<file path="src/rtl/band_scale_seq_pkg.sv">
// -----------------------------------------------------------------------------
// eq_pkg
// Shared types and constants for the band-gain sequencer (band_scale_seq).
//   state_t  : sequencer FSM states
//   AUD_W    : audio sample width (signed)
//   POT_W    : slider / gain width (unsigned)
//   PROD_W   : width of the signed gain x audio product
//   SAT_POS  : positive full-scale audio code
//   SAT_NEG  : negative full-scale audio code
// -----------------------------------------------------------------------------
package eq_pkg;

    typedef enum logic [1:0] {
        ST_IDLE  = 2'd0,
        ST_RUN   = 2'd1,
        ST_FLUSH = 2'd2,
        ST_OUT   = 2'd3
    } state_t;

    localparam int AUD_W  = 16;
    localparam int POT_W  = 12;
    localparam int PROD_W = AUD_W + POT_W + 1;

    localparam logic [AUD_W-1:0] SAT_POS = 16'h7FFF;
    localparam logic [AUD_W-1:0] SAT_NEG = 16'h8000;

endpackage

</file>
<file path="src/rtl/band_scale_seq_if.sv">
// -----------------------------------------------------------------------------
// band_scale_seq_if
// Sample handshake bundle between the FIR band filters / output stage and the
// band-gain sequencer.
//   vld        : one-cycle pulse, band_audio and pot valid
//   band_audio : NUM_BANDS x 16-bit signed band samples, band 0 in LSBs
//   pot        : NUM_BANDS x 12-bit unsigned slider values, band 0 in LSBs
//   busy       : sample in flight
//   aud_out    : signed equalized sample, held until the next result
//   aud_vld    : one-cycle pulse, aud_out updated
//   ovr        : sticky, vld arrived while busy
// master = sample source/sink side, slave = sequencer side.
// -----------------------------------------------------------------------------
interface band_scale_seq_if #(
    parameter int NUM_BANDS = 5
);
    import eq_pkg::*;

    logic                         vld;
    logic [NUM_BANDS*AUD_W-1:0]   band_audio;
    logic [NUM_BANDS*POT_W-1:0]   pot;
    logic                         busy;
    logic [AUD_W-1:0]             aud_out;
    logic                         aud_vld;
    logic                         ovr;

    modport master (
        output vld, band_audio, pot,
        input  busy, aud_out, aud_vld, ovr
    );

    modport slave (
        input  vld, band_audio, pot,
        output busy, aud_out, aud_vld, ovr
    );

endinterface

</file>
<file path="src/rtl/band_scale_seq_band_gain_sat.sv">
// -----------------------------------------------------------------------------
// band_gain_sat
// Combinational per-band gain stage: multiplies a 12-bit unsigned gain by a
// 16-bit signed audio sample and returns a saturated 16-bit band result
// (product scaled down by 2^10).
//   gain     in  12-bit unsigned gain (pot squared, upper half)
//   audio    in  16-bit signed band sample
//   band_res out 16-bit signed saturated band result
// -----------------------------------------------------------------------------
module band_gain_sat
    import eq_pkg::*;
(
    input  logic        [POT_W-1:0] gain,
    input  logic signed [AUD_W-1:0] audio,
    output logic signed [AUD_W-1:0] band_res
);

    logic signed [PROD_W-1:0] gain_ext;
    logic signed [PROD_W-1:0] audio_ext;
    logic signed [PROD_W-1:0] prod;
    logic        [2:0]        guard;

    always_comb begin
        gain_ext  = {{(PROD_W-POT_W){1'b0}}, gain};
        audio_ext = {{(PROD_W-AUD_W){audio[AUD_W-1]}}, audio};
        // Full product of a 13-bit non-negative and a 16-bit signed operand
        // always fits in PROD_W bits, so the truncated multiply is exact.
        prod      = gain_ext * audio_ext;
        guard     = prod[27:25];

        // The kept slice is prod[25:10]; bits 28:25 must all match the sign
        // for that slice to represent the scaled value without wrap.
        if (!prod[28] && (guard != 3'b000)) begin
            band_res = SAT_POS;
        end else if (prod[28] && (guard != 3'b111)) begin
            band_res = SAT_NEG;
        end else begin
            band_res = prod[25:10];
        end
    end

endmodule

</file>
<file path="src/rtl/band_scale_seq.sv">
// -----------------------------------------------------------------------------
// band_scale_seq
// Time-multiplexed band-gain sequencer. One squarer and one gain multiplier
// are shared across NUM_BANDS bands: each band gets gain = (pot^2)[23:12],
// is scaled and saturated to 16 bits, and the bands are summed into one
// saturated 16-bit equalized sample. Started once per audio sample by vld.
//
// Ports:
//   clk : system clock, all state on rising edge
//   rst : asynchronous active-high reset
//   bus : band_scale_seq_if.slave (vld/band_audio/pot in, busy/aud_out/
//         aud_vld/ovr out)
//
// States:
//   ST_IDLE  | waiting for vld; vld captures inputs, clears acc and counter
//   ST_RUN   | stage 1 squares pot[cnt]; stage 2 accumulates band cnt-1
//   ST_FLUSH | stage 2 accumulates the last band
//   ST_OUT   | clamp accumulator into aud_out, pulse aud_vld
// -----------------------------------------------------------------------------
module band_scale_seq
    import eq_pkg::*;
#(
    parameter int NUM_BANDS = 5,
    parameter int ACC_W     = AUD_W + $clog2(NUM_BANDS)
) (
    input  logic              clk,
    input  logic              rst,
    band_scale_seq_if.slave   bus
);

    localparam int              CNT_W     = $clog2(NUM_BANDS);
    localparam logic [CNT_W-1:0] LAST_BAND = CNT_W'(NUM_BANDS - 1);

    state_t state;
    state_t state_nxt;

    logic capture;
    logic run_step;
    logic emit;

    logic        [AUD_W-1:0]   aud_r [NUM_BANDS];
    logic        [POT_W-1:0]   pot_r [NUM_BANDS];
    logic        [CNT_W-1:0]   cnt;
    logic        [POT_W-1:0]   gain_r;
    logic        [CNT_W-1:0]   gain_idx;
    logic                      s2_vld;
    logic signed [ACC_W-1:0]   acc;
    logic        [AUD_W-1:0]   aud_out_r;
    logic                      aud_vld_r;
    logic                      ovr_r;

    logic        [2*POT_W-1:0] pot_sq;
    logic signed [AUD_W-1:0]   band_res;
    logic        [AUD_W-1:0]   acc_clamped;
    logic        [ACC_W-AUD_W:0] acc_top;

    // ---------------------------------------------------------------- FSM
    always_ff @(posedge clk or posedge rst) begin
        if (rst) begin
            state <= ST_IDLE;
        end else begin
            state <= state_nxt;
        end
    end

    always_comb begin
        state_nxt = state;
        capture   = 1'b0;
        run_step  = 1'b0;
        emit      = 1'b0;
        case (state)
            ST_IDLE: begin
                if (bus.vld) begin
                    capture   = 1'b1;
                    state_nxt = ST_RUN;
                end
            end
            ST_RUN: begin
                run_step = 1'b1;
                if (cnt == LAST_BAND) begin
                    state_nxt = ST_FLUSH;
                end
            end
            ST_FLUSH: begin
                state_nxt = ST_OUT;
            end
            ST_OUT: begin
                emit      = 1'b1;
                state_nxt = ST_IDLE;
            end
            default: begin
                state_nxt = ST_IDLE;
            end
        endcase
    end

    // ------------------------------------------------------- shared datapath
    always_comb begin
        pot_sq = {{POT_W{1'b0}}, pot_r[cnt]} * {{POT_W{1'b0}}, pot_r[cnt]};
    end

    band_gain_sat u_band_gain_sat (
        .gain     (gain_r),
        .audio    ($signed(aud_r[gain_idx])),
        .band_res (band_res)
    );

    // Accumulator fits in 16 bits exactly when all bits from 15 upward agree.
    always_comb begin
        acc_top = acc[ACC_W-1:AUD_W-1];
        if ((acc_top == '0) || (acc_top == '1)) begin
            acc_clamped = acc[AUD_W-1:0];
        end else if (acc[ACC_W-1]) begin
            acc_clamped = SAT_NEG;
        end else begin
            acc_clamped = SAT_POS;
        end
    end

    always_ff @(posedge clk or posedge rst) begin
        if (rst) begin
            for (int b = 0; b < NUM_BANDS; b++) begin
                aud_r[b] <= '0;
                pot_r[b] <= '0;
            end
            cnt       <= '0;
            gain_r    <= '0;
            gain_idx  <= '0;
            s2_vld    <= 1'b0;
            acc       <= '0;
            aud_out_r <= '0;
            aud_vld_r <= 1'b0;
            ovr_r     <= 1'b0;
        end else begin
            if (capture) begin
                for (int b = 0; b < NUM_BANDS; b++) begin
                    aud_r[b] <= bus.band_audio[b*AUD_W +: AUD_W];
                    pot_r[b] <= bus.pot[b*POT_W +: POT_W];
                end
                cnt <= '0;
                acc <= '0;
            end

            // Stage 1: square this band's pot; stage 2 sees it next cycle.
            s2_vld <= run_step;
            if (run_step) begin
                gain_r   <= pot_sq[2*POT_W-1:POT_W];
                gain_idx <= cnt;
                cnt      <= cnt + CNT_W'(1);
            end

            // Stage 2: accumulate the previous band's saturated result.
            if (s2_vld) begin
                acc <= acc + {{(ACC_W-AUD_W){band_res[AUD_W-1]}}, band_res};
            end

            aud_vld_r <= emit;
            if (emit) begin
                aud_out_r <= acc_clamped;
            end

            if (bus.vld && (state != ST_IDLE)) begin
                ovr_r <= 1'b1;
            end
        end
    end

    assign bus.busy    = (state != ST_IDLE);
    assign bus.aud_out = aud_out_r;
    assign bus.aud_vld = aud_vld_r;
    assign bus.ovr     = ovr_r;

endmodule

</file>
<file path="src/flat_wrapper.sv">
// flat-port wrapper written by rule: the top's interface ports become plain ports
module band_scale_seq_flat import eq_pkg::*;
#(
    parameter int NUM_BANDS = 5,
    parameter int ACC_W     = AUD_W + $clog2(NUM_BANDS)
)
  (clk, rst, bus_vld, bus_band_audio, bus_pot, bus_busy, bus_aud_out, bus_aud_vld, bus_ovr);
  band_scale_seq_if #(.NUM_BANDS(NUM_BANDS)) bus_i ();
  input  logic clk;
  input  logic rst;
  input wire logic [$bits(bus_i.vld)-1:0] bus_vld;
  input wire logic [$bits(bus_i.band_audio)-1:0] bus_band_audio;
  input wire logic [$bits(bus_i.pot)-1:0] bus_pot;
  output wire logic [$bits(bus_i.busy)-1:0] bus_busy;
  output wire logic [$bits(bus_i.aud_out)-1:0] bus_aud_out;
  output wire logic [$bits(bus_i.aud_vld)-1:0] bus_aud_vld;
  output wire logic [$bits(bus_i.ovr)-1:0] bus_ovr;
  assign bus_i.vld = bus_vld;
  assign bus_i.band_audio = bus_band_audio;
  assign bus_i.pot = bus_pot;
  assign bus_busy = bus_i.busy;
  assign bus_aud_out = bus_i.aud_out;
  assign bus_aud_vld = bus_i.aud_vld;
  assign bus_ovr = bus_i.ovr;
  band_scale_seq #(.NUM_BANDS(NUM_BANDS), .ACC_W(ACC_W)) u_core (.clk(clk), .rst(rst), .bus(bus_i));
endmodule
</file>
<file path="config.mk">
export PLATFORM = ihp-sg13g2
export DESIGN_NAME = band_scale_seq_flat
export DESIGN_NICKNAME = d
export VERILOG_FILES = /design/src/rtl/band_scale_seq_pkg.sv /design/src/rtl/band_scale_seq_if.sv /design/src/rtl/band_scale_seq_band_gain_sat.sv /design/src/rtl/band_scale_seq.sv /design/src/flat_wrapper.sv
export SDC_FILE = /design/constraint.sdc
export NUM_CORES = 1
export LEC_CHECK = 0
export BUFFER_PORTS_ARGS = -buffer_cell sg13g2_buf_2
export CAP_MARGIN = 25
export CORE_MARGIN = 25
export CORE_UTILIZATION = 55
export DETAILED_ROUTE_END_ITERATION = 12
export PLACE_DENSITY = 0.76
export SLEW_MARGIN = 20
export SYNTH_ARGS = -nofsm -noshare
export SYNTH_HDL_FRONTEND = slang
export SYNTH_HIERARCHICAL = 1
export SYNTH_SLANG_ARGS = --single-unit
</file>
<file path="constraint.sdc">
create_clock -name clk -period 6.2 [get_ports clk]
set_input_delay 1.24 -clock clk [delete_from_list [all_inputs] [get_ports clk]]
set_output_delay 1.24 -clock clk [all_outputs]
set_load 0.1 [all_outputs]
</file>
==> results.md, run 1 <==
- Status: finished with violations
- Failing checks: max-fanout violations, negative setup slack
- CP required: ~6.4 ns
- Clock Latency Late Sink: between 0.3 and 0.4 ns
- Std-Cell Rows: 75
- Initial DRC Count: 2023
- HP Class: register to register
- Cts hold-fix bufs: 0
- GR Util Metal4: 0.0104
- Vias in the first global route: 25005
- GRT Util Overall: 0.117
- Synthesis-to-layout area growth: 11.7%
- DP HPWL: 79.4 mm
- Critical path arrival: approximately 6.9 ns
- Metal3 wire length: 42.8 mm
- Final WS setup: -0.561 ns
- Tap Count: 0
- Largest net degree at the start of global routing: 17
- Worst path bufs/invs: 34
- Critical-path maximum fanout: 8
- Metal4 wire length: between 8 and 9 mm
- Seq/Total Area, Yosys: 0.214
- Gr ovfl total: 0
- Num ports: 162
- Post-Syn Area: 45400 um^2
- Total Die Area: between 100000 and 150000 um^2
- Worst-margin pin slew: 0.517 ns
- Initial Utilization: 0.559
- Die H: ~340 um
- Cells after Synth: around 3500
- Slew HR: 0.794
- Post-synth net total: 3674
- Reg clk slew, reported paths: 0.02 ns
- CTS Sinks: 198
- Synth Area per Inst: 12.9 um^2
- Metal3 Use GR: 0.171
- H-tree depth: 5
- Cts bufs inserted: 49
- Final WL: 105 mm
- Fin Hold WS: roughly 0.28 ns
- Synth warn: 5
- Diode count: 0
- Antenna viol nets, final: 0
- Share of cells above drive strength 1: 0.101
- Worst path slowest cell: xnor2_1
- Worst path top cell family by delay: buffers and inverters
- Buffers on Ports: 161
- Yosys reg bits: between 150 and 200
- Max Clock Skew: 0.0165 ns
- First-pass GRT wire length: about 160 mm
- Die X: 337 um
- Number of max-fanout violations in the final report: 1
- Final Cycle Share: 1.09
- Worst Setup End Kind: register
- 1st-pass router iterations: 5
- RSZ-0062 raised after global routing: true
- Distinct cells, synth: 39
- Layout net count: 4167
- Max_cap viols: 0
- Vias after detailed routing: 26812
- Worst Setup Path Type: register to register
- Via density: roughly 6.7
- Root Driver: buf_16
- Worst-case clock buffer depth: 3
- Most used cell, CP: buf_1
- CTS tree: built
- GR peak layer: Metal2
- Critical Path Source Type: register
- Tmin final: ~6.8 ns
- CP max stage delay: 0.22 ns
- Final Hold Viols: 0
- Metal2 WL: 53.0 mm
- Fmax: 148 MHz
- Drt drc: 0
- Metal2 usage: 0.300
- Endpoints failing setup: 11
- Core box area: roughly 81000 um^2
- Initial antenna violation count: 0
- Wirelength per Cell: roughly 26 um
- Fin. max-slew vios: 0
- Global placer's final weighted congestion: 0.540
## state kept, by name, indices dropped and copies added, names as in the netlist
name / count
u_core/gain_idx: 3
u_core/state: 2
u_core/bus.ovr: 1
u_core/s2_vld: 1
u_core/pot_r: 60
u_core/gain_r: 12
u_core/acc: 19
u_core/aud_r: 80
u_core/bus.aud_out: 16
u_core/cnt: 3
u_core/bus.aud_vld: 1
## path summary, 6_finish.rpt
kind / startpoint / endpoint / slack, ns / cells after the start
min in group asynchronous: rst / u_core/gain_idx[0] / 1.38 / 3
worst min register to register: u_core/bus.ovr / u_core/bus.ovr / 0.28 / 1
worst max register to register: u_core/gain_idx[0] / u_core/acc[18] / -0.56 / 62
worst max-delay path: u_core/gain_idx[0] / u_core/acc[18] / -0.56 / 62
max in group asynchronous: rst / u_core/aud_r[59] / 3.63 / 8
worst min-delay path: u_core/bus.ovr / u_core/bus.ovr / 0.28 / 1
## metal layers
metal | vias to the layer above | share of wire
Metal1 | 13250 | -
Metal2 | 12266 | 0.51
Metal3 | 1280 | 0.41
Metal4 | 16 | 0.085
Metal5 | - | 0.00076
## what timing repair did
item	4_1_cts	5_1_grt
gates resized for setup	39	50
setup buffers	156	103
setup endpoints to repair	6	15
pin swaps	93	100
## placed cells by master, fill, tap and decap left out, drive strengths merged, types with 14 or more instances in the layout
cell,n
a22oi,143
nor3,95
or3,14
buf,902
nor2b,48
mux2,234
nand3,117
o21ai,331
xor2,103
and2,90
a21oi,193
nor2,206
nand2b,72
inv,102
a221oi,58
dfrbpq,198
nor4,30
a21o,124
and3,29
nand2,442
xnor2,320
nand3b,23
nand4,76
or2,57
## logic make-up after synthesis
family / share of synthesized area
and+or+nand+nor: 0.253
AOI/OAI and AO/OA: 0.193
muxes: 0.0936
xor gates and xnor gates: 0.135
buffers and inverters: 0.112
DFF: 0.214
## area by class of cell
class	count	area, um^2
repair buffers	853	7380
clock inverters	6	32.7
inverters	96	528
flip-flops and latches	198	9700
multi-input cells	2826	30800
clock buffers	49	2220
fillers	4296	30500
## synthesized netlist by cell type
| cell | n | share of area |
|---|---|---|
| buf_8 | 42 | 0.022 |
| xor2_1 | 103 | 0.033 |
| and3_1 | 29 | 0.0081 |
| nand2_2 | 11 | 0.0026 |
| a221oi_1 | 58 | 0.019 |
| buf_4 | 69 | 0.022 |
| nor3_1 | 93 | 0.019 |
| buf_1 | 183 | 0.029 |
| inv_1 | 94 | 0.011 |
| a21oi_1 | 188 | 0.038 |
| nor2b_2 | 1 | 0.00028 |
| o21ai_1 | 331 | 0.066 |
| nand3_1 | 117 | 0.023 |
| a21o_1 | 124 | 0.035 |
| nor2_2 | 8 | 0.0019 |
| buf_2 | 112 | 0.022 |
| nand2b_1 | 70 | 0.014 |
| nor3_2 | 2 | 0.00072 |
| xnor2_1 | 320 | 0.10 |
| dfrbpq_1 | 198 | 0.21 |
| nand4_1 | 76 | 0.018 |
| nor4_2 | 3 | 0.0014 |
| mux2_2 | 1 | 0.00044 |
| a22oi_1 | 143 | 0.034 |
| or2_1 | 57 | 0.011 |
| or4_1 | 9 | 0.0029 |
| and2_1 | 90 | 0.018 |
| a21oi_2 | 5 | 0.0016 |
| buf_16 | 5 | 0.0050 |
| and4_1 | 12 | 0.0038 |
| nor2_1 | 198 | 0.032 |
| or3_1 | 14 | 0.0039 |
| nand3b_1 | 23 | 0.0064 |
| mux2_1 | 233 | 0.093 |
| nand2_1 | 431 | 0.069 |
| inv_2 | 2 | 0.00032 |
| nand2b_2 | 2 | 0.00064 |
| nor2b_1 | 47 | 0.0094 |
| nor4_1 | 27 | 0.0065 |
## metrics by stage
stage | instances | area, um^2 | util | TNS (ns) | setup slack, ns
final | 4028 | 50700 | 0.624 | -4.01 | -0.561
after global routing | 4028 | 50700 | 0.624 | -9.98 | -1.05
after CTS | 3998 | 50200 | 0.618 | 0 | 0.000683
after detailed placement | 3787 | 46600 | 0.574 | -1.41 | -0.338
after global placement | 3787 | 46600 | 0.574 | -0.377 | -0.114
after floorplan | 3531 | 45400 | - | 0 | 0.0360
Power of run 1 is not shown: default switching activity piles up to over one toggle a cycle in this logic, so the estimate is an artifact.
==> run 2, diff against run 1 <==
--- a/config.mk
+++ b/config.mk
@@ -8,9 +8,9 @@
 export BUFFER_PORTS_ARGS = -buffer_cell sg13g2_buf_2
 export CAP_MARGIN = 25
 export CORE_MARGIN = 25
-export CORE_UTILIZATION = 55
+export CORE_UTILIZATION = 53
 export DETAILED_ROUTE_END_ITERATION = 12
-export PLACE_DENSITY = 0.76
+export PLACE_DENSITY = 0.74
 export SLEW_MARGIN = 20
 export SYNTH_ARGS = -nofsm -noshare
 export SYNTH_HDL_FRONTEND = slang
==> results.md, run 2 (synthesis results as in run 1) <==
- Slew HR: 0.806 (was 0.794)
- Failing checks: max-fanout violations, negative setup slack (unchanged)
- Num ports: 162 (unchanged)
- Initial Utilization: 0.535 (was 0.559)
- Worst-case clock buffer depth: 3 (unchanged)
- CTS Sinks: 198 (unchanged)
- Most flop-heavy register: u_core/aud_r (unchanged)
- Final Core Density: 0.596 (was 0.624)
- Buffers on Ports: 161 (unchanged)
- Filler Cell Count: 4646 (was 4296)
- Top flop regs: u_core/aud_r: 80 flops, u_core/pot_r: 60 flops, u_core/acc: 19 flops (unchanged)
- Layout net count: 4157 (was 4167)
- Critical-path maximum fanout: 7 (was 8)
- Cell area after layout: 50600 um^2 (was 50700 um^2)
- Wirelength per Cell: 25.7 um (was 26.0 um)
- RSZ-0062 raised after global routing: true (unchanged)
- Gr ovfl total: 0 (unchanged)
- Critical Path Source Type: register (unchanged)
- Antenna viol nets, final: 0 (unchanged)
- Std-Cell Rows: 77 (was 75)
- DP HPWL: 79.0 mm (was 79.4 mm)
- Fin Hold WS: 0.297 ns (was 0.280 ns)
- Total Die Area: 117000 um^2 (was 114000 um^2)
- CTS tree: built (unchanged)
- Global placer's final weighted congestion: 0.528 (was 0.540)
- Final WL: 103 mm (was 105 mm)
- Tmin final: 6.61 ns (was 6.76 ns)
- Largest net degree at the start of global routing: 17 (unchanged)
- Worst-margin pin slew: 0.487 ns (was 0.517 ns)
- Via density: 6.55 (was 6.66)
- Worst Setup End Kind: register (unchanged)
- Status: finished with violations (unchanged)
- Tap Count: 0 (unchanged)
- Diode count: 0 (unchanged)
- Most used cell, CP: o21ai_1 (was buf_1)
- 1st-pass router iterations: 5 (unchanged)
- Initial DRC Count: 2062 (was 2023)
- Final Cycle Share: 1.07 (was 1.09)
- Final WS setup: -0.413 ns (was -0.561 ns)
- Cts bufs inserted: 49 (unchanged)
- Core box area: 84900 um^2 (was 81200 um^2)
- Die H: 343 um (was 337 um)
- Fin. max-slew vios: 0 (unchanged)
- Clock Latency Late Sink: 0.31 ns (about the same)
- Max_cap viols: 0 (unchanged)
- H-tree depth: 5 (unchanged)
- Max FFs per register: 80 (unchanged)
- Dpl cell area: 46400 um^2 (was 46600 um^2)
- Final Non-Filler Cells: 4018 (was 4028)
- Cts hold-fix bufs: 0 (unchanged)
- Commonest non-fill, non-tap cell in the layout: buf_1 (unchanged)
- Multi-input logic area: 30800 um^2 (about the same)
- HP Class: register to register (unchanged)
- Vias after detailed routing: 26318 (was 26812)
- Most frequent cells in the layout: buf_1 (568), nand2_1 (423), o21ai_1 (331) (was buf_1 (582), nand2_1 (422), o21ai_1 (331))
- CP max stage delay: 0.24 ns (was 0.22 ns)
- CP required: 6.37 ns (was 6.36 ns)
- Placed cells: 3780 (was 3787)
- Reg clk slew, reported paths: 0.02 ns (about the same)
- Drt drc: 0 (unchanged)
- Synthesis-to-layout area growth: 11.4% (was 11.7%)
- GRT Util Overall: 0.111 (was 0.117)
- Reg area: 9700 um^2 (unchanged)
- Root Driver: buf_16 (unchanged)
- Worst Setup Path Type: register to register (unchanged)
- Endpoints failing setup: 11 (unchanged)
- First-pass GRT wire length: 159 mm (was 161 mm)
- Fmax: 151 MHz (was 148 MHz)
- Number of max-fanout violations in the final report: 1 (unchanged)
- Initial antenna violation count: 0 (unchanged)
- Critical path arrival: 6.79 ns (was 6.92 ns)
- Max Clock Skew: 0.0141 ns (was 0.0165 ns)
- Final Hold Viols: 0 (unchanged)
- Vias in the first global route: 24862 (was 25005)
- Share of cells above drive strength 1: 0.100 (was 0.101)
- Die X: 343 um (was 337 um)
- Worst path slowest cell: a221oi_1 (was xnor2_1)
[run 2: cell count changes in the layout (fill, tap and decap cells not counted), moves of 2 or more]
cell and delta:
buf_16 -3, a21oi_1 +4, nor2_1 +2, nor2_2 -2, a21oi_2 -4, buf_1 -14
buf_4 +2, buf_8 +5
[run 2: path summary, 6_finish.rpt]
path / startpoint / to / depth (start not counted) / slack [ns]
worst max-delay path: u_core/gain_idx[0] / u_core/acc[17] / 51 / -0.41
worst min-delay path: u_core/bus.aud_out[6] / u_core/bus.aud_out[6] / 2 / 0.30
worst max register to register: u_core/gain_idx[0] / u_core/acc[17] / 51 / -0.41
worst min register to register: u_core/bus.aud_out[6] / u_core/bus.aud_out[6] / 2 / 0.30
max in group asynchronous: rst / u_core/pot_r[46] / 7 / 3.57
min in group asynchronous: rst / u_core/aud_r[45] / 3 / 1.35
[run 2: per-stage QoR]
step	setup TNS [ns]	worst slack, ns
finish	-3.47	-0.413
global route	-8.98	-0.859
CTS	-0.0660	-0.0182
detailed placement	-0.942	-0.242
global placement	-0.129	-0.0550
floorplan	0	0.0360
[run 2: critical path: cells and delay by family, from the launching register on]
| family | cells | cell delay (ns) |
|---|---|---|
| xor gates and xnor gates | 3 | 0.50 |
| AOI/OAI and AO/OA | 22 | 2.84 |
| and+or+nand+nor | 15 | 1.73 |
| buffers and inverters | 10 | 1.01 |
| muxes | 1 | 0.20 |
| DFF | 1 | 0.20 |
[run 2: final cells by class]
class / count / area share
multi-input combinational: 2826 / 0.609
sequential: 198 / 0.192
timing repair buffer: 843 / 0.144
clock buffer: 49 / 0.0439
inverter: 96 / 0.0105
clock inverter: 6 / 0.000645
[run 2: timing repair]
action,in CTS,in global routing
setup endpoints to repair,5,14
pin swaps,69,109
hold endpoints to repair,0,0
setup buffers,129,106
gates resized for setup,51,59
[run 2: metal layers]
layer / vias up / wire, um / track usage
Metal1: 13205 / - / -
Metal2: 11994 / 53100 / 0.283
Metal3: 1110 / 42600 / 0.165
Metal4: 9 / 7750 / 0.0100
Metal5: - / 51 / 0
Power of run 2 is left out for the same reason.
==> run 3, diff against run 2 <==
--- a/config.mk
+++ b/config.mk
@@ -10,7 +10,7 @@
 export CORE_MARGIN = 25
 export CORE_UTILIZATION = 53
 export DETAILED_ROUTE_END_ITERATION = 12
-export PLACE_DENSITY = 0.74
+export PLACE_DENSITY = 0.71
 export SLEW_MARGIN = 20
 export SYNTH_ARGS = -nofsm -noshare
 export SYNTH_HDL_FRONTEND = slang
==> constraint.sdc (replaced) <==
create_clock -name clk -period 7.5 [get_ports clk]
set_input_delay 1.5 -clock clk [delete_from_list [all_inputs] [get_ports clk]]
set_output_delay 1.5 -clock clk [all_outputs]
set_load 0.1 [all_outputs]
==> results.md, run 3 (synthesis results as in run 1) <==
- 1st-pass router iterations: 5 (unchanged)
- Final Hold Viols: 0 (unchanged)
- Antenna viol nets, final: 0 (unchanged)
- HP Class: register to register (unchanged)
- Number of max-fanout violations in the final report: 1 (unchanged)
- Max FFs per register: 80 (unchanged)
- Tap Count: 0 (unchanged)
- Worst path slowest cell: dfrbpq_1 (was a221oi_1)
- Final Core Density: 0.562 (was 0.596)
- Reg area: 9700 um^2 (about the same)
- Layout net count: 3888 (was 4157)
- Vias after detailed routing: 25184 (was 26318)
- Worst Setup Path Type: register to register (unchanged)
- Filler Cell Count: 4872 (was 4646)
- Worst Setup End Kind: register (unchanged)
- Worst R2R Path Depth: 50 (was 51)
- Drt drc: 0 (unchanged)
- Most flop-heavy register: u_core/aud_r (unchanged)
- Die X: 343 um (unchanged)
- Vias in the first global route: 23684 (was 24862)
- Metal2 WL: 49.1 mm (was 53.1 mm)
- Cell area after layout: 47800 um^2 (was 50600 um^2)
- Root Driver: buf_16 (unchanged)
- CP max stage delay: 0.24 ns (about the same)
- Multi-input logic area: 30600 um^2 (was 30800 um^2)
- Largest net degree at the start of global routing: 17 (unchanged)
- Metal3 wire length: 43.7 mm (was 42.6 mm)
- Clock Latency Late Sink: 0.31 ns (about the same)
- Buffers on Ports: 161 (unchanged)
- Commonest non-fill, non-tap cell in the layout: nand2_1 (was buf_1)
- CP required: 7.68 ns (was 6.37 ns)
- CTS tree: built (unchanged)
- Tmin final: 6.98 ns (was 6.61 ns)
- Initial antenna violation count: 0 (unchanged)
- Cts bufs inserted: 49 (unchanged)
- Synthesis-to-layout area growth: 5.21% (was 11.4%)
- Dpl cell area: 44700 um^2 (was 46400 um^2)
- Num ports: 162 (unchanged)
- Endpoints failing setup: 0 (was 11)
- Reg clk slew, reported paths: 0.02 ns (about the same)
- Hold path depth: 1 (was 2)
- Total Die Area: 117000 um^2 (unchanged)
- Max Clock Skew: 0.0202 ns (was 0.0141 ns)
- Crit. path cell count: 50 (was 51)
- Max_cap viols: 0 (unchanged)
- Critical Path Source Type: register (unchanged)
- Worst-margin pin slew: 0.522 ns (was 0.487 ns)
- DP HPWL: 80.4 mm (was 79.0 mm)
- Final Non-Filler Cells: 3749 (was 4018)
- Critical-path maximum fanout: 8 (was 7)
- CTS Sinks: 198 (unchanged)
- Most frequent cells in the layout: nand2_1 (430), buf_1 (355), o21ai_1 (331) (was buf_1 (568), nand2_1 (423), o21ai_1 (331))
- Die H: 343 um (unchanged)
- Share of cells above drive strength 1: 0.0830 (was 0.100)
- Via density: 6.72 (was 6.55)
- Failing checks: max-fanout violations (was max-fanout violations, negative setup slack)
- Global placer's final weighted congestion: 0.529 (was 0.528)
- Worst-case clock buffer depth: 3 (unchanged)
- Placed cells: 3611 (was 3780)
- Fin. max-slew vios: 0 (unchanged)
- Worst path top cell family by delay: compound AO/OA/AOI/OAI gates (unchanged)
- Fmax: 143 MHz (was 151 MHz)
- Wirelength per Cell: 26.4 um (was 25.7 um)
- Final Cycle Share: 0.930 (was 1.07)
- Metal4 wire length: 6.23 mm (was 7.75 mm)
- Slew HR: 0.792 (was 0.806)
- H-tree depth: 5 (unchanged)
- Diode count: 0 (unchanged)
- Setup tns final: 0 ns (was -3.47 ns)
- Initial Utilization: 0.535 (unchanged)
- Gr ovfl total: 0 (unchanged)
- Critical path arrival: 7.15 ns (was 6.79 ns)
- Std-Cell Rows: 77 (unchanged)
- Final WL: 99.0 mm (was 103 mm)
- Core box area: 84900 um^2 (unchanged)
- First-pass GRT wire length: 152 mm (was 159 mm)
- Cts hold-fix bufs: 0 (unchanged)
- GRT Util Overall: 0.107 (was 0.111)
- Top flop regs: u_core/aud_r: 80 flops, u_core/pot_r: 60 flops, u_core/acc: 19 flops (unchanged)
- Initial DRC Count: 1947 (was 2062)
- Worst path bufs/invs: 8 (was 10)
- Status: finished with violations (unchanged)
==> run 3: cell types whose count changed in the layout (fill, tap and decap cells not counted), moves of 6 or more <==
cell	change
a21oi_2	-10
a21oi_1	+10
nor2_2	-7
buf_8	-36
buf_2	-13
nor2_1	+7
buf_4	-6
buf_1	-213
nand2_2	-7
nand2_1	+7
==> run 3: what timing repair did <==
action                     CTS  global route
setup buffers                0            83
hold endpoints to repair     0             0
resized for setup            0            22
setup endpoints to repair    0             9
==> run 3: worst register-to-register path, delay by kind of cell (launching register included) <==
| kind | cells | stage delay [ns] |
|---|---|---|
| XOR/XNOR | 6 | 0.92 |
| AND/OR/NAND/NOR | 14 | 1.67 |
| AO/OA/AOI/OAI | 22 | 3.01 |
| flip-flops | 1 | 0.24 |
| buffers and inverters | 8 | 1.01 |
==> run 3: final cells by class <==
type | count | area share
multi-input cells | 2826 | 0.641
flip-flops and latches | 198 | 0.203
repair buffers | 574 | 0.0973
clock buffers | 49 | 0.0465
inverters | 96 | 0.0111
clock inverters | 6 | 0.000684
==> run 3: through the flow <==
step	setup slack, ns	hold slack [ns]
6_report	0.525	0.280
5_1_grt	-0.0908	0.292
4_1_cts	0.0715	0.284
3_5_place_dp	0.188	0.277
3_3_place_gp	0.396	0.276
2_1_floorplan	1.08	0.262
==> run 3: final timing paths <==
kind	start	endpoint	slack, ns
worst max-delay path	u_core/gain_idx[0]	u_core/acc[16]	0.52
worst min register to register	u_core/bus.ovr	u_core/bus.ovr	0.28
min in group asynchronous	rst	u_core/aud_r[31]	1.52
max in group asynchronous	rst	u_core/bus.ovr	4.79
worst min-delay path	u_core/bus.ovr	u_core/bus.ovr	0.28
worst max register to register	u_core/gain_idx[0]	u_core/acc[16]	0.52
==> run 3: layer usage <==
layer   global-route usage  share of wire  vias to the layer above
Metal1                   -              -                    12678
Metal5                   0        0.00014                        -
Metal2               0.263           0.50                    11580
Metal4             0.00260          0.063                        8
Metal3               0.170           0.44                      918
Power of run 3 is left out for the same reason.
